`src/rtl/register_mode_cfg.sv`:
```
// register_mode_cfg: config front-end for RegisterMode (mode/const_ regs, preload pulse, clk_en stall); readback path enabled by REGISTER_MODE_CFG_READBACK_EN
module register_mode_cfg #(
  parameter int WIDTH  = 4,
  parameter int MODE_W = 2,
  parameter int CNT_W  = 8
) (
  input  logic              CLK,
  input  logic              ASYNCRESETN,
  input  logic              cfg_valid,
  output logic              cfg_ready,
  input  logic              cfg_write,
  input  logic [1:0]        cfg_addr,
  input  logic [CNT_W-1:0]  cfg_wdata,
  output logic              rd_valid,
  input  logic              rd_ready,
  output logic [CNT_W-1:0]  rd_data,
  input  logic [WIDTH-1:0]  reg_value,
  output logic [MODE_W-1:0] mode,
  output logic [WIDTH-1:0]  const_,
  output logic              config_we,
  output logic [WIDTH-1:0]  config_data,
  output logic              clk_en
);
  logic             accept;
  logic             wrAccept;
  logic [CNT_W-1:0] stallCnt;
  assign accept   = cfg_valid && cfg_ready;
  assign wrAccept = accept && cfg_write;
  // clk_en comes straight from the counter register so cfg_* never reaches it combinationally
  assign clk_en   = stallCnt == '0;
  // mode and const_ registers; a write of the reserved mode value 3 is dropped
  always_ff @(posedge CLK or negedge ASYNCRESETN)
    if (!ASYNCRESETN) begin
      mode   <= '0;
      const_ <= '0;
    end else begin
      if (wrAccept && cfg_addr == 2'd0 && cfg_wdata[1:0] != 2'd3) mode <= MODE_W'(cfg_wdata[1:0]);
      if (wrAccept && cfg_addr == 2'd1) const_ <= cfg_wdata[WIDTH-1:0];
    end
  // preload: one-cycle config_we pulse per accepted write, data held afterwards
  always_ff @(posedge CLK or negedge ASYNCRESETN)
    if (!ASYNCRESETN) begin
      config_we   <= 1'b0;
      config_data <= '0;
    end else begin
      config_we <= wrAccept && cfg_addr == 2'd2;
      if (wrAccept && cfg_addr == 2'd2) config_data <= cfg_wdata[WIDTH-1:0];
    end
  // stall counter: load on write, otherwise count down to zero and stay there
  always_ff @(posedge CLK or negedge ASYNCRESETN)
    if (!ASYNCRESETN) stallCnt <= '0;
    else if (wrAccept && cfg_addr == 2'd3) stallCnt <= cfg_wdata;
    else if (stallCnt != '0) stallCnt <= stallCnt - CNT_W'(1);
`ifdef REGISTER_MODE_CFG_READBACK_EN
  typedef enum logic {IDLE, RESP} state_t;
  state_t           state;
  state_t           nextState;
  logic [CNT_W-1:0] readMux;
  assign readMux = cfg_addr == 2'd0 ? CNT_W'(mode) :
                   cfg_addr == 2'd1 ? CNT_W'(const_) :
                   cfg_addr == 2'd2 ? CNT_W'(reg_value) : stallCnt;
  // state register
  always_ff @(posedge CLK or negedge ASYNCRESETN)
    if (!ASYNCRESETN) state <= IDLE;
    else state <= nextState;
  // next state: reads park in RESP until the response is taken
  always_comb
    nextState = state == IDLE ? ((accept && !cfg_write) ? RESP : IDLE) : (rd_ready ? IDLE : RESP);
  // handshake outputs decoded from state
  always_comb begin
    cfg_ready = state == IDLE;
    rd_valid  = state == RESP;
  end
  // response data captured at the read accept edge and held through RESP
  always_ff @(posedge CLK or negedge ASYNCRESETN)
    if (!ASYNCRESETN) rd_data <= '0;
    else if (accept && !cfg_write) rd_data <= readMux;
`else
  logic unusedRead;
  assign unusedRead = ^{rd_ready, reg_value};
  assign cfg_ready  = 1'b1;
  assign rd_valid   = 1'b0;
  assign rd_data    = '0;
`endif
endmodule

```
`config.mk`:
```
export PLATFORM = ihp-sg13g2
export DESIGN_NAME = register_mode_cfg
export DESIGN_NICKNAME = d
export VERILOG_FILES = /design/src/rtl/register_mode_cfg.sv
export SDC_FILE = /design/constraint.sdc
export NUM_CORES = 1
export LEC_CHECK = 0
export ABC_CLOCK_PERIOD_IN_PS = 2000
export BUFFER_PORTS_ARGS = -buffer_cell sg13g2_buf_2
export CAP_MARGIN = 20
export CORE_AREA = 18 18 81 84
export CTS_CLUSTER_DIAMETER = 50
export DETAILED_ROUTE_END_ITERATION = 6
export DIE_AREA = 0 0 99 102
export PLACE_DENSITY = 0.82
export SLEW_MARGIN = 30
export SYNTH_ARGS = -nofsm -noshare
export SYNTH_HDL_FRONTEND = slang
export SYNTH_SLANG_ARGS = --single-unit
```
`constraint.sdc`:
```
create_clock -name CLK -period 2 [get_ports CLK]
set_clock_uncertainty 0.2 [all_clocks]
set_input_delay 0.4 -clock CLK [delete_from_list [all_inputs] [get_ports CLK]]
set_output_delay 0.4 -clock CLK [all_outputs]
set_load 0.005 [all_outputs]
```
`ihp-sg13g2_excerpts/config.mk`:
```
# Excerpt of ihp-sg13g2/config.mk
# The design's config.mk overrides what is set with ?=.
export DONT_USE_CELLS += \
sg13g2_lgcp_1 \
sg13g2_sighold \
sg13g2_slgcp_1 \
sg13g2_dfrbp_2
export IO_PLACER_V ?= Metal2
export IO_PLACER_H ?= Metal3
export CORE_MARGIN ?= 17.5
export PLACE_DENSITY ?= 0.65
export MIN_ROUTING_LAYER    ?= Metal2
export MAX_ROUTING_LAYER    ?= Metal5
```
`ihp-sg13g2_excerpts/tech.lef`:
```
# Excerpt of ihp-sg13g2/lef/sg13g2_tech.lef
LAYER Metal2
  TYPE ROUTING ;
  DIRECTION VERTICAL ;
  PITCH 0.48 ;
  WIDTH 0.20 ;
END Metal2
LAYER Metal3
  TYPE ROUTING ;
  DIRECTION HORIZONTAL ;
  PITCH 0.42 ;
  WIDTH 0.20 ;
END Metal3
LAYER Metal4
  TYPE ROUTING ;
  DIRECTION VERTICAL ;
  PITCH 0.48 ;
  WIDTH 0.20 ;
END Metal4
LAYER Metal5
  TYPE ROUTING ;
  DIRECTION HORIZONTAL ;
  PITCH 0.42 ;
  WIDTH 0.20 ;
END Metal5
# Excerpt of ihp-sg13g2/lef/sg13g2_stdcell.lef
SITE CoreSite
  CLASS CORE ;
  SIZE 0.48 BY 3.78 ;
END CoreSite
```
`ihp-sg13g2_excerpts/setRC.tcl`:
```
# Excerpt of ihp-sg13g2/setRC.tcl
# Resistance in kohm and capacitance in pF, per um of wire. Final timing uses extracted values instead.
set_layer_rc -layer Metal2 -resistance 2.53519E-03 -capacitance 1.69121E-04
set_layer_rc -layer Metal3 -resistance 1.54329E-03 -capacitance 1.82832E-04
set_layer_rc -layer Metal4 -resistance 6.31424E-04 -capacitance 1.66454E-04
set_layer_rc -layer Metal5 -resistance 6.84051E-04 -capacitance 8.57431E-05
set_wire_rc -signal -resistance 2.07259E-03 -capacitance 1.73072E-04
set_wire_rc -clock -resistance 2.48603E-03 -capacitance 1.44812E-04
```
`ihp-sg13g2_excerpts/cells.lib`:
```
/* Excerpt of the cell library that the flow read, with its values unchanged. Cells: for some kinds
   of gate, the type with the most total area after synthesis (run 1). It also covers part of the
   worst setup path after synthesis (run 1). Delay tables are given for some arcs of that path, cut
   to the rows and columns near its slews and loads. Of an arc's conditions, only those that set its
   delay on the path are kept. Everything else is left out. */
/* ihp-sg13g2/lib/sg13g2_stdcell_typ_1p20V_25C.lib */
library (sg13g2_stdcell_typ_1p20V_25C) {
  delay_model : table_lookup;
  capacitive_load_unit (1,pf);
  leakage_power_unit : "1pW";
  time_unit : "1ns";
  voltage_unit : "1V";
  nom_temperature : 25;
  nom_voltage : 1.2;
  operating_conditions (sg13g2_stdcell_typ_1p20V_25C) {
    process : 1;
    temperature : 25;
    voltage : 1.2;
  }
  lu_table_template (TIMING_DELAY_7x7ds1) {
    variable_1 : input_net_transition;
    variable_2 : total_output_net_capacitance;
  }
  cell (sg13g2_a21o_1) {
    area : 12.7008;
    cell_leakage_power : 158.296;
    pin (X) {
      direction : "output";
      function : "((A1*A2)+B1)";
      max_capacitance : 0.3;
      timing () {
        related_pin : "B1";
        timing_sense : positive_unate;
        timing_type : combinational;
        when : "(A1 * !A2)";
        cell_fall (TIMING_DELAY_7x7ds1) {
          index_1 ("0.0186, 0.0966, 0.174");
          index_2 ("0.001, 0.0234, 0.039");
          values ( \
            "0.0901402, 0.154753, 0.190701", \
            "0.12255, 0.187535, 0.223801", \
            "0.146158, 0.212662, 0.249121" \
          );
        }
      }
    }
    pin (A1) {
      direction : "input";
      capacitance : 0.00271758;
    }
    pin (A2) {
      direction : "input";
      capacitance : 0.00280734;
    }
    pin (B1) {
      direction : "input";
      capacitance : 0.00263163;
    }
  }
  cell (sg13g2_buf_1) {
    area : 7.2576;
    cell_leakage_power : 110.317;
    pin (X) {
      direction : "output";
      function : "A";
      max_capacitance : 0.3;
    }
    pin (A) {
      direction : "input";
      capacitance : 0.00226339;
    }
  }
  cell (sg13g2_buf_2) {
    area : 9.072;
    pin (X) {
      direction : "output";
      function : "A";
      max_capacitance : 0.6;
      timing () {
        related_pin : "A";
        timing_sense : positive_unate;
        timing_type : combinational;
        cell_rise (TIMING_DELAY_7x7ds1) {
          index_1 ("0.0966, 0.174");
          index_2 ("0.001, 0.0468");
          values ( \
            "0.0935084, 0.164723", \
            "0.117733, 0.190429" \
          );
        }
      }
    }
    pin (A) {
      direction : "input";
      capacitance : 0.00261926;
    }
  }
  cell (sg13g2_dfrbpq_1) {
    area : 48.9888;
    cell_leakage_power : 510.516;
    pin (Q) {
      direction : "output";
      function : "IQ";
      max_capacitance : 0.3;
    }
    pin (CLK) {
      direction : "input";
      capacitance : 0.00276968;
    }
    pin (D) {
      direction : "input";
      capacitance : 0.00141962;
    }
    pin (RESET_B) {
      direction : "input";
      capacitance : 0.00508666;
    }
    ff (IQ,IQN) {
      clear : "RESET_B'";
      clocked_on : "CLK";
      next_state : "D";
    }
  }
  cell (sg13g2_mux2_1) {
    area : 18.144;
    cell_leakage_power : 246.339;
    pin (X) {
      direction : "output";
      function : "(!S*A0)+(S*A1)";
      max_capacitance : 0.3;
    }
    pin (A0) {
      direction : "input";
      capacitance : 0.00278055;
    }
    pin (A1) {
      direction : "input";
      capacitance : 0.00288461;
    }
    pin (S) {
      direction : "input";
      capacitance : 0.00505031;
    }
  }
  cell (sg13g2_nand3_1) {
    area : 9.072;
    pin (Y) {
      direction : "output";
      function : "!(A*B*C)";
      max_capacitance : 0.3;
      timing () {
        related_pin : "C";
        timing_sense : negative_unate;
        timing_type : combinational;
        cell_fall (TIMING_DELAY_7x7ds1) {
          index_1 ("0.0186, 0.0966");
          index_2 ("0.001, 0.0234, 0.039");
          values ( \
            "0.0571511, 0.192513, 0.285443", \
            "0.0828929, 0.223763, 0.317191" \
          );
        }
      }
    }
    pin (A) {
      direction : "input";
      capacitance : 0.00287977;
    }
    pin (B) {
      direction : "input";
      capacitance : 0.00300949;
    }
    pin (C) {
      direction : "input";
      capacitance : 0.00297917;
    }
  }
  cell (sg13g2_nor2_1) {
    area : 7.2576;
    pin (Y) {
      direction : "output";
      function : "!(A+B)";
      max_capacitance : 0.3;
      timing () {
        related_pin : "B";
        timing_sense : negative_unate;
        timing_type : combinational;
        cell_rise (TIMING_DELAY_7x7ds1) {
          index_1 ("0.0186, 0.0966, 0.174, 0.3294");
          index_2 ("0.001, 0.0234");
          values ( \
            "0.0354437, 0.167884", \
            "0.0583183, 0.203188", \
            "0.0706742, 0.236449", \
            "0.0875366, 0.294866" \
          );
        }
      }
    }
    pin (A) {
      direction : "input";
      capacitance : 0.00304068;
    }
    pin (B) {
      direction : "input";
      capacitance : 0.00291906;
    }
  }
  cell (sg13g2_nor3_1) {
    area : 9.072;
    cell_leakage_power : 95.0841;
    pin (Y) {
      direction : "output";
      function : "!(A+B+C)";
      max_capacitance : 0.3;
      timing () {
        related_pin : "C";
        timing_sense : negative_unate;
        timing_type : combinational;
        cell_fall (TIMING_DELAY_7x7ds1) {
          index_1 ("0.0186, 0.0966");
          index_2 ("0.001, 0.0234");
          values ( \
            "0.0238641, 0.073307", \
            "0.0474234, 0.119443" \
          );
        }
      }
    }
    pin (A) {
      direction : "input";
      capacitance : 0.00301098;
    }
    pin (B) {
      direction : "input";
      capacitance : 0.00302226;
    }
    pin (C) {
      direction : "input";
      capacitance : 0.00289876;
    }
  }
}
```
======== Yosys cells after proc, flatten, opt, wreduce, memory -nomap -nowiden ========
Cells that the tools add are included.
storage, ports and cells
  bits of input ports ..................... 19
  word-level logic and storage cells ...... 22
  bits in registers ....................... 19
  output and inout port bits .............. 22
cells by class
  equality and inequality tests ........... 4
  multiplexer cells ....................... 2
  reductions and logical operators ........ 10
  add/sub/neg operators ................... 1
operators with widths
  cell                 number
  $mux 8               2
  $logic_not 8->1      1
  $reduce_bool 8->1    1
  $sub 8x1->8 const B  1
  $logic_and 1x1->1    6
  $eq 2x2->1 const B   2
  $eq 2x1->1 const B   1
  $logic_not 2->1      1
  $ne 2x2->1 const B   1
  $reduce_bool 2->1    1

======== Depth between registers and ports, before layout ========
Gate-level depths: netlist (run 1).
  depth after elaboration ................. 3
  depth in mapped cells ................... 5
  mapped depth without buffers ............ 4

======== Worst setup path after synthesis (run 1) ========
No wires, ideal clock.
  path type ............................... input to register
  start point ............................. input cfg_write
  end point ............................... register stallCnt[0]
  data arrival time ....................... 904 ps
  setup time .............................. 119 ps
  path buffers ............................ 1
  data required time ...................... 1681 ps
  cell stages on the path ................. 5
  setup slack ............................. 777 ps
  cells stage by stage .................... nand3_1 nor2_1 buf_2 nor3_1 a21o_1
between the ends
  longest elaborated chain between the ends .. 3
  elaborated cells on any way between the ends .. 4
  classes of those cells .................. mux: 1; reduce/logical: 3
RTL lines
  what                                         line  text
  start, declared                              11    input logic cfg_write,
  $logic_and 1x1->1 (*)                        28    assign wrAccept = accept && cfg_write;
  $logic_and 1x1->1 (*)                        52    else if (wrAccept && cfg_addr == 2'd3) stallCnt <= cfg_wdata;
  $mux 8 or $reduce_bool 2->1 (tied branches)  -
  end signal, assigned                         52
  end signal, assigned                         53    else if (stallCnt != '0) stallCnt <= stallCnt - CNT_W'(1);
  end, declared                                26    logic [CNT_W-1:0] stallCnt;
Mark *: on every way between the ends. The rest lies on a longest branch, timed or not.
A chain may end at the register's enable or synchronous reset.

======== Worst setup path in the final report (run 1) ========
  start point ............................. register stallCnt[0]
  end point ............................... output clk_en
between the ends
  longest elaborated chain between the ends .. 1
RTL lines
  what             line  text
  $logic_not 8->1  30    assign clk_en = stallCnt == '0;
  end, declared    22    output logic clk_en
Every way passes these cells.

======== The excerpt's cells in the synthesized netlist (run 1) ========
cells by type
  cell                           number  area of all instances (µm²)
  dfrbpq_1                       19      930.8
  mux2_1                         11      199.6
  buf_1                          10      72.6
  nor3_1                         7       63.5
  a21o_1                         3       38.1
  nor2_1                         5       36.3
  buf_2                          1       9.1
  nand3_1                        1       9.1
  types not in the excerpt (18)  32      310.2
  total                          89      1669.2

======== Worst setup path after synthesis (run 1), arc by arc ========
No wires, ideal clock.
launch
  path type ............................... input to register
  input arrival ........................... 0.4000 ns
arcs
  cell     pins     edge in and out  input slew (ns)  fanout  output load (pF)  cell delay (ns)  arrival at the output (ns)
  nand3_1  C to Y   rise to fall     0.0000           3       0.0106            0.1082           0.5082
  nor2_1   B to Y   fall to rise     0.1084           3       0.0087            0.1110           0.6192
  buf_2    A to X   rise to rise     0.1027           10      0.0304            0.1412           0.7604
  nor3_1   C to Y   rise to fall     0.0739           1       0.0026            0.0452           0.8055
  a21o_1   B1 to X  fall to fall     0.0362           1       0.0014            0.0987           0.9042
at the end point
  data arrival time ....................... 0.9042 ns
  data required time ...................... 1.6811 ns
  setup slack ............................. 0.7768 ns

==> impl_metrics.tcl, run 1 <==
set metrics [dict create \
    antenna_found_initial 0 \
    synth-seq-area-share_pct 55.8 \
    grt_pass1_vias 758 \
    path_delay_family "simple AND/OR/NAND/NOR gates" \
    fillers 240 \
    wl_per_cell_um 26.0 \
    grt_usage_pct 4.74 \
    rows 17 \
    combPwrFrac_pct 19.2 \
    synth-xor-area-share_pct 0.870 \
    synth_comb_area_leader "simple AND/OR/NAND/NOR gates" \
    vias 690 \
    die_w_um 99 \
    dp_cells 113 \
    required_ns 1.40 \
    vdd_drop_max_v 0.00229 \
    die_y_um 102 \
    start_util_pct 41.6 \
    routed_wl_mm 3.09 \
    leakage_nw 139 \
    drc 0 \
    avgSynthCellArea_sq_um 18.8 \
    yosysWarnings 1 \
    syn-cell-area_sq_um 1670 \
    critPathSlowestCell "or4_1" \
    p_seq_share_pct 68.6 \
    ctsResizeCount 0 \
    gp_congestion 0.521 \
    clkTransAtPathRegs_ns 0.06 \
    crit_fanout 8 \
    yosysTopAreaCell "dfrbpq_1" \
    grt_pass1_wl_mm 4.95 \
    drv_fanout 0 \
    dpl.hpwl_mm 2.45 \
    powerDensity_nw_per_um2 558 \
    finalHoldViolations 0 \
    synth-compound-area-share_pct 7.39 \
    maxSlewHeadroom_pct 84.7 \
    p_int_mw 0.844 \
    viasPerCell 5.80 \
    cts_setup_buffers 0 \
    drt_pass1_iterations 4 \
    coreArea_sq_um 4010 \
    final_nets 139 \
    area_growth_pct 15.7 \
    synth_seq_cells 19 \
    cts-hold-fix-buffers 0 \
    grt_overflow 0 \
    cts_buffers 5 \
    fin_crit_sh_pct 79.5 \
    yosys.area_share.simple_pct 16.4 \
    clkSinkCount 19 \
    io_pins 41 \
    hold_ws_ns 0.123 \
    dieArea_sq_um 10100 \
    final_util_pct 48.1 \
    finalSetupViolCount 0 \
    cp-end-kind "output port" \
    status "finished clean" \
    max_stage_delay_ns 0.32 \
    yosys-top-cells-area "dfrbpq_1, mux2_1, buf_1" \
    final_cells 119 \
    tns_ns 0 \
    cts_tree "done" \
    htreeDepth 2 \
    p_sw_mw 0.233 \
    p_clk_share_pct 12.2 \
    synthCells 89 \
    power_mw 1.08 \
    drv_slew 0 \
    hold_class "reg -> reg" \
    cap_violations 0 \
    diodes 0 \
    post_synth_mux_area_share_pct 12.0 \
    arrival_ns 0.99 \
    netlist-cell-type-count 26 \
    fin_crit_ns 1.59 \
    rsz0062_at_grt "no" \
    cp-start-kind "register" \
    ctsLongestPathBuffers 2 \
    cp_num_buf_inv 1 \
    grt_start_max_net_pins 9 \
    crit_chain "or4_1 > nor2b_2 > buf_2" \
    path_class "reg -> out" \
    cts-root-buf "buf_2" \
    drt_iter0_markers 31 \
    worst_pin_slew_ns 0.383 \
    switching_share_pct 21.6 \
    synth_top_cell_area_share_pct 55.8 \
    drtAntennaViolNets 0 \
    insertion_delay_ns 0.19 \
    port_buffers 25 \
    drive_gt1_share_pct 26.9 \
    fmax_mhz 629 \
    tap_cells 0 \
]
## path summary, 6_finish.rpt
kind	start	slack, ns	to	depth (start not counted)
max	stallCnt[0]$_DFFE_PN0P_	0.41	clk_en	3
min	const_[2]$_DFFE_PN0P_	0.12	const_[2]$_DFFE_PN0P_	1
max reg2reg	stallCnt[0]$_DFFE_PN0P_	0.79	stallCnt[7]$_DFFE_PN0P_	4
min reg2reg	const_[2]$_DFFE_PN0P_	0.12	const_[2]$_DFFE_PN0P_	1
max in group asynchronous	ASYNCRESETN	1.07	const_[3]$_DFFE_PN0P_	2
min in group asynchronous	ASYNCRESETN	0.24	stallCnt[6]$_DFFE_PN0P_	1
## state kept, by name, summed over array words and instances (netlist names)
register	flops
config_data	4
stallCnt	8
mode	2
config_we	1
const_	4
## logic make-up (layout without fill, tap and decap cells)
logic type / after synthesis / count (layout)
xor+xnor: 1 / 1
flops: 19 / 19
compound gates: 12 / 12
simple gates: 29 / 29
mux: 11 / 11
buf+inv: 15 / 37
other cells: 2 / 10
## cell type report
| cell class | count | area, sq um | share of cell area [%] |
|---|---|---|---|
| Sequential cell | 19 | 931 | 48.2 |
| Multi-Input combinational cell | 53 | 611 | 31.7 |
| Timing Repair Buffer | 28 | 249 | 12.9 |
| Tie cell | 10 | 72.6 | 3.76 |
| Clock buffer | 5 | 45.4 | 2.35 |
| Inverter | 3 | 16.3 | 0.846 |
| Clock inverter | 1 | 5.44 | 0.282 |
## power groups by stage
stage                     clock [mW]  sequential, mW  combinational [mW]
final                          0.132           0.738               0.207
after global routing           0.151           0.751               0.232
after floorplan                    0           0.729               0.145
after CTS                      0.136           0.738               0.209
after global placement             0           0.737               0.198
after detailed placement           0           0.744               0.208
## cells in the final DEF, fill, tap and decap left out, types with 3 or more instances in the layout
| cell type | n |
|---|---|
| a21o_1 | 3 |
| a21oi_1 | 3 |
| buf_1 | 3 |
| buf_2 | 30 |
| dfrbpq_1 | 19 |
| inv_1 | 4 |
| mux2_1 | 11 |
| nand2_1 | 3 |
| nor2_1 | 5 |
| nor3_1 | 7 |
| nor4_1 | 3 |
| o21ai_1 | 4 |
| tielo | 9 |
## metal layers
layer / vias up / wire length [um] / global-route usage (%)
Metal3: 4 / 1350 / 7.10
Metal1: 364 / - / -
Metal5: - / 0 / 0
Metal4: 0 / 5 / 0
Metal2: 322 / 1740 / 12.4
## stage by stage
stage                     instance area [sq um]  setup WS (ns)
after detailed placement                   1880          0.529
final                                      1930          0.410
after floorplan                            1730          0.777
after CTS                                  1930          0.400
after global routing                       1930          0.309
after global placement                     1880          0.547
## cell usage after synthesis
| cell type | count |
|---|---|
| nor2b_2 | 1 |
| nor2_1 | 5 |
| o21ai_1 | 4 |
| nor3_1 | 7 |
| or4_1 | 2 |
| nand3_1 | 1 |
| nand2b_1 | 2 |
| dfrbpq_1 | 19 |
| and2_1 | 1 |
| nand2_1 | 3 |
| mux2_1 | 11 |
| nor2b_1 | 1 |
| a21o_1 | 3 |
| tiehi | 1 |
| or2_1 | 1 |
| buf_1 | 10 |
| tielo | 1 |
| nor2_2 | 1 |
| buf_4 | 1 |
| buf_2 | 1 |
| a22oi_1 | 2 |
| nor4_1 | 3 |
| inv_1 | 3 |
| a21oi_1 | 3 |
| or3_1 | 1 |
| xor2_1 | 1 |
Note: power is estimated with default switching activity, not from simulation.
==> inputs of run 2 (changes only) <==
--- a/config.mk
+++ b/config.mk
@@ -5,14 +5,15 @@
 export SDC_FILE = /design/constraint.sdc
 export NUM_CORES = 1
 export LEC_CHECK = 0
-export ABC_CLOCK_PERIOD_IN_PS = 2000
+export ABC_AREA = 1
+export ABC_CLOCK_PERIOD_IN_PS = 1400
 export BUFFER_PORTS_ARGS = -buffer_cell sg13g2_buf_2
 export CAP_MARGIN = 20
 export CORE_AREA = 18 18 81 84
 export CTS_CLUSTER_DIAMETER = 50
 export DETAILED_ROUTE_END_ITERATION = 6
 export DIE_AREA = 0 0 99 102
-export PLACE_DENSITY = 0.82
+export PLACE_DENSITY = 0.85
 export SLEW_MARGIN = 30
 export SYNTH_ARGS = -nofsm -noshare
 export SYNTH_HDL_FRONTEND = slang
==> constraint.sdc (replaced) <==
create_clock -name CLK -period 1.4 [get_ports CLK]
set_clock_uncertainty 0.2 [all_clocks]
set_input_delay 0.28 -clock CLK [delete_from_list [all_inputs] [get_ports CLK]]
set_output_delay 0.28 -clock CLK [all_outputs]
set_load 0.005 [all_outputs]
==> run 2 against run 1 <==
  * Sequential power grew 38%
  * First-iteration DRC count up 55%
  * Register-to-register slack lost 0.66 ns
  * Clock power is 41% higher
  * Core utilization rose by 2.8 points
  * Via count is 17% higher
  * Synthesized cell count up 21%
  * Die area stayed put
  * Critical path type unchanged
  * Critical endpoint unchanged
  * Largest power group unchanged
  * Highest routed layer unchanged
==> impl_metrics.tcl, run 2 <==
set metrics [dict create \
    combPwrFrac_pct 24.9 \
    drv_fanout 0 \
    layout_commonest_cell "buf_2" \
    die_y_um 102 \
    yosysTopAreaCell "dfrbpq_1" \
    p_seq_share_pct 63.5 \
    viasPerCell 5.44 \
    final_cells 149 \
    cts-hold-fix-buffers 0 \
    wl_metal3_mm 1.39 \
    final_cell_mix "buf_2, nand2_1, dfrbpq_1" \
    final_nets 169 \
    largest_reg_flops 8 \
    route.metal4.wl_um 149 \
    cp-start-kind "register" \
    yosys-top-cells-area "dfrbpq_1, nand2_1, a21oi_1" \
    tap_cells 0 \
    worstSetupPathDepth 6 \
    dpl_cell_area_sq_um 1920 \
    crit_chain "nor2_2 > nand3_1 > nor2_2 > nand4_1 > inv_1 > buf_2" \
    synth-seq-area-share_pct 55.7 \
    dieArea_sq_um 10100 \
    path_delay_family "simple AND/OR/NAND/NOR gates" \
    max_stage_delay_ns 0.21 \
    grt_overflow 0 \
    regArea_sq_um 934 \
    wl_metal2_mm 1.84 \
    reg2reg_setup_slack_ns 0.13 \
    p_clk_share_pct 11.6 \
    cp_num_buf_inv 2 \
    die_w_um 99 \
    crit_fanout 3 \
    cp-end-kind "output port" \
    grt_usage_pct 4.99 \
    arrival_ns 0.92 \
    dr.max_layer_used "Metal4" \
    htreeDepth 2 \
    cap_violations 0 \
    fmax_mhz 716 \
    rsz0062_at_grt "yes" \
    tns_ns 0 \
    rows 17 \
    antenna_found_initial 0 \
    coreArea_sq_um 4010 \
    required_ns 0.92 \
    reg2reg_depth 7 \
    drc 0 \
    p_int_mw 1.23 \
    top_regs "stallCnt x8, config_data x4, const_ x4" \
    synth.top_cells.by_count "dfrbpq_1, nand2_1, inv_1, a21oi_1" \
    fin_area_sq_um 2040 \
    drv_slew 0 \
    power_mw 1.61 \
    p_sw_mw 0.375 \
    holdPathStages 3 \
    start_util_pct 41.7 \
    worst_pin_slew_ns 0.260 \
    fin_crit_sh_pct 99.8 \
    powerDensity_nw_per_um2 786 \
    status "finished clean" \
    yosysWarnings 1 \
    synth_top_cell_area_share_pct 55.7 \
    avgSynthCellArea_sq_um 15.5 \
    maxSlewHeadroom_pct 89.6 \
    switching_share_pct 23.4 \
    finalHoldViolations 0 \
    wl_per_cell_um 22.6 \
    ctsLongestPathBuffers 2 \
    grt_pass1_wl_mm 5.26 \
    top_register "stallCnt" \
    critPathSlowestCell "dfrbpq_2" \
    dp_cells 136 \
    diodes 0 \
    vdd_drop_max_v 0.00499 \
    drive_gt1_share_pct 27.5 \
    gp_congestion 0.531 \
    drt_iter0_markers 48 \
    cts_tree "done" \
    hold_ws_ns 0.0673 \
    synthFlopType "dfrbpq_1" \
    clkSinkCount 19 \
    leakage_nw 132 \
    synthCells 108 \
    fin_crit_ns 1.40 \
    path_class "reg -> out" \
    hold_class "in -> reg" \
    drtAntennaViolNets 0 \
    grt_pass1_vias 817 \
    dpl.hpwl_mm 2.63 \
    multi_input_area_sq_um 591 \
    port_buffers 25 \
    drt_pass1_iterations 4 \
    clkTransAtPathRegs_ns 0.05 \
    finalSetupViolCount 0 \
    vias 810 \
    area_growth_pct 22.1 \
    routed_wl_mm 3.37 \
    fillers 236 \
    io_pins 41 \
    crit_top_cell "nor2_2" \
    cts-root-buf "buf_2" \
    cts_buffers 5 \
    synth_seq_cells 19 \
    grt_start_max_net_pins 9 \
    insertion_delay_ns 0.19 \
    netlist-cell-type-count 21 \
    syn-cell-area_sq_um 1670 \
]
run 2: worst paths after layout:
check / end / from
hold / removal: stallCnt[7]$_DFFE_PN0P_ / cfg_wdata[7]
hold reg to reg: const_[2]$_DFFE_PN0P_ / const_[2]$_DFFE_PN0P_
setup / recovery: clk_en / stallCnt[0]$_DFFE_PN0P_
max in group asynchronous: config_data[2]$_DFFE_PN0P_ / ASYNCRESETN
setup reg to reg: stallCnt[0]$_DFFE_PN0P_ / stallCnt[0]$_DFFE_PN0P_
min in group asynchronous: stallCnt[7]$_DFFE_PN0P_ / ASYNCRESETN
run 2: power groups by stage:
stage                     Combinational, mW  Sequential, mW  Clock (mW)
after floorplan                       0.229            1.01           0
after global placement                0.326            1.02           0
after detailed placement              0.341            1.03           0
after CTS                             0.377            1.02       0.193
after global routing                  0.450            1.04       0.217
final                                 0.400            1.02       0.186
run 2: timing repair:
item,in CTS,in global routing
pin swaps,2,5
cloned,0,0
setup buffers,10,3
gates resized for setup,2,3
setup endpoints to repair,1,8
run 2: layout make-up:
cell class / count / share of cell area (%)
clock inverter: 1 / 0.267
multi-input combinational: 63 / 29.0
inverter: 14 / 3.82
clock buffer: 5 / 2.22
sequential: 19 / 45.8
timing repair buffer: 37 / 15.4
tie: 10 / 3.56
run 2: kinds of logic after synthesis:
logic type / after synthesis / share of synthesized area, %
xor+xnor: 1 / 0.869
mux: 2 / 2.17
compound gates: 22 / 12.2
simple gates: 38 / 19.2
other cells: 2 / 0.869
flops: 19 / 55.7
buf+inv: 24 / 9.01
run 2: stage by stage:
stage	util, %	setup WS [ns]
3_5_place_dp	47.9	0.144
3_3_place_gp	47.9	0.180
2_1_floorplan	-	0.261
6_report	50.9	0.00324
5_1_grt	50.9	-0.134
4_1_cts	51.0	0.00307
run 2: per-layer routing:
| layer | GRT usage [%] | vias to the layer above |
|---|---|---|
| Metal1 | - | 426 |
| Metal2 | 12.9 | 364 |
| Metal3 | 7.32 | 20 |
| Metal4 | 0.329 | 0 |
| Metal5 | 0 | - |
run 2: worst min-delay path, stage by stage:
cell	delay, ns
buf_2	0.06
inv_1	0.03
o21ai_1	0.06
==> inputs of run 3 (changes only) <==
--- a/config.mk
+++ b/config.mk
@@ -14,6 +14,7 @@
 export DETAILED_ROUTE_END_ITERATION = 6
 export DIE_AREA = 0 0 99 102
 export PLACE_DENSITY = 0.85
+export RECOVER_POWER = 50
 export SLEW_MARGIN = 30
 export SYNTH_ARGS = -nofsm -noshare
 export SYNTH_HDL_FRONTEND = slang
==> run 3 against run 2 <==
  * Worst hold slack is essentially flat
  * Cell area fell by 0.62%
  * First-iteration DRC count up 29%
  * Worst setup slack lost 0.0026 ns
  * Critical endpoint unchanged
  * Core utilization is 0.32 points lower
  * Sequential power about the same
  * Clock-buffer cell count did not move
==> impl_metrics.tcl, run 3 (same netlist as run 2, synthesis figures left out) <==
set metrics [dict create \
    fin_area_sq_um 2030 \
    drt_pass1_iterations 4 \
    arrival_ns 0.92 \
    drt_iter0_markers 62 \
    gp_congestion 0.531 \
    finalSetupViolCount 0 \
    vias 799 \
    tns_ns 0 \
    coreArea_sq_um 4010 \
    diodes 0 \
    status "finished clean" \
    die_y_um 102 \
    routed_wl_mm 3.37 \
    leakage_nw 133 \
    drv_slew 0 \
    maxSlewHeadroom_pct 81.2 \
    required_ns 0.92 \
    start_util_pct 41.7 \
    htreeDepth 2 \
    p_clk_share_pct 11.5 \
    cap_violations 0 \
    fin_crit_ns 1.40 \
    finalHoldViolations 0 \
    cp-end-kind "output port" \
    drtAntennaViolNets 0 \
    grt_overflow 0 \
    power_mw 1.60 \
    max_stage_delay_ns 0.20 \
    crit_chain "nor2_2 > nand3_1 > nor2_2 > nand4_1 > inv_1 > buf_2" \
    grt_start_max_net_pins 9 \
    final_cell_mix "buf_2, nand2_1, dfrbpq_1" \
    finalWorstSetupSlack_ns 0.000638 \
    powerDensity_nw_per_um2 791 \
    drive_gt1_share_pct 24.8 \
    tap_cells 0 \
    p_seq_share_pct 63.5 \
    port_buffers 25 \
    drc 0 \
    drv_fanout 0 \
    path_class "reg -> out" \
    die_w_um 99 \
    hold_class "in -> reg" \
    cts_tree "done" \
    ctsLongestPathBuffers 2 \
    fillers 236 \
    cts-hold-fix-buffers 0 \
    viasPerCell 5.36 \
    switching_share_pct 23.4 \
    dpl.hpwl_mm 2.63 \
    antenna_found_initial 0 \
    fmax_mhz 715 \
    critPathSlowestCell "dfrbpq_2" \
    layout_commonest_cell "buf_2" \
    crit_fanout 3 \
    p_sw_mw 0.375 \
    wl_per_cell_um 22.6 \
    wl_metal3_mm 1.37 \
    crit_top_cell "nor2_2" \
    vdd_drop_max_v 0.00473 \
    path_delay_family "simple AND/OR/NAND/NOR gates" \
    final_nets 169 \
    grt_usage_pct 4.99 \
    cp-start-kind "register" \
    pre_cts_slack_ns 0.144 \
    fin_crit_sh_pct 100 \
    cts-root-buf "buf_2" \
    largest_reg_flops 8 \
    insertion_delay_ns 0.19 \
    rows 17 \
    route.metal4.wl_um 105 \
    cts_buffers 5 \
    rsz0062_at_grt "yes" \
    top_register "stallCnt" \
    p_int_mw 1.23 \
    grt_pass1_wl_mm 5.26 \
    dpl_cell_area_sq_um 1920 \
    io_pins 41 \
    grt_pass1_vias 817 \
    worst_pin_slew_ns 0.471 \
    clkTransAtPathRegs_ns 0.05 \
    cp_num_buf_inv 2 \
    area_growth_pct 21.4 \
    dieArea_sq_um 10100 \
    wl_metal2_mm 1.90 \
    top_regs "stallCnt x8, config_data x4, const_ x4" \
    combPwrFrac_pct 24.9 \
    clkSinkCount 19 \
]
[run 3: path summary, 6_finish.rpt]
| check | cells past startpoint | startpoint | end | slack (ns) |
|---|---|---|---|---|
| worst max register to register | 7 | stallCnt[0]$_DFFE_PN0P_ | stallCnt[0]$_DFFE_PN0P_ | 0.13 |
| min in group asynchronous | 1 | ASYNCRESETN | stallCnt[7]$_DFFE_PN0P_ | 0.15 |
| worst min-delay path | 3 | cfg_wdata[7] | stallCnt[7]$_DFFE_PN0P_ | 0.07 |
| worst max-delay path | 6 | stallCnt[0]$_DFFE_PN0P_ | clk_en | 0.0006 |
| max in group asynchronous | 2 | ASYNCRESETN | mode[1]$_DFFE_PN0P_ | 0.55 |
| worst min register to register | 2 | mode[1]$_DFFE_PN0P_ | mode[1]$_DFFE_PN0P_ | 0.10 |
[run 3: through the flow]
step	hold slack (ns)	instances	utilization, %
4_1_cts	0.0628	152	51.0
5_1_grt	0.0425	149	50.6
6_report	0.0673	149	50.6
2_1_floorplan	0.0723	116	-
3_5_place_dp	0.0884	136	47.9
3_3_place_gp	0.0783	136	47.9
[run 3: area by class of cell]
type                            count  area (sq um)  area share [%]
Sequential cell                    19           934            46.1
Multi-Input combinational cell     63           584            28.8
Timing Repair Buffer               37           308            15.2
Inverter                           14          78.0            3.85
Tie cell                           10          72.6            3.58
Clock buffer                        5          45.4            2.24
Clock inverter                      1          5.44           0.268
[run 3: repair_timing]
action | in CTS | in global routing
gates resized for setup | 2 | 3
pin swaps | 2 | 5
hold endpoints to repair | 0 | 0
setup buffers | 10 | 3
endpoints found under the setup margin | 1 | 8
[run 3: power by group through the flow]
stage / clock, mW / combinational [mW] / sequential [mW]
final: 0.185 / 0.400 / 1.02
after global routing: 0.217 / 0.449 / 1.04
after CTS: 0.193 / 0.377 / 1.02
after detailed placement: 0 / 0.341 / 1.03
after global placement: 0 / 0.326 / 1.02
after floorplan: 0 / 0.229 / 1.01
[run 3: tightest hold or removal path, cell delays in order]
cell and delay [ns]:
buf_2 0.06, inv_1 0.03, o21ai_1 0.06
[run 3: per-layer routing]
| metal | share of wire, % | GRT usage [%] |
|---|---|---|
| Metal3 | 41 | 7.32 |
| Metal5 | 0 | 0 |
| Metal2 | 56 | 12.9 |
| Metal4 | 3.1 | 0.329 |
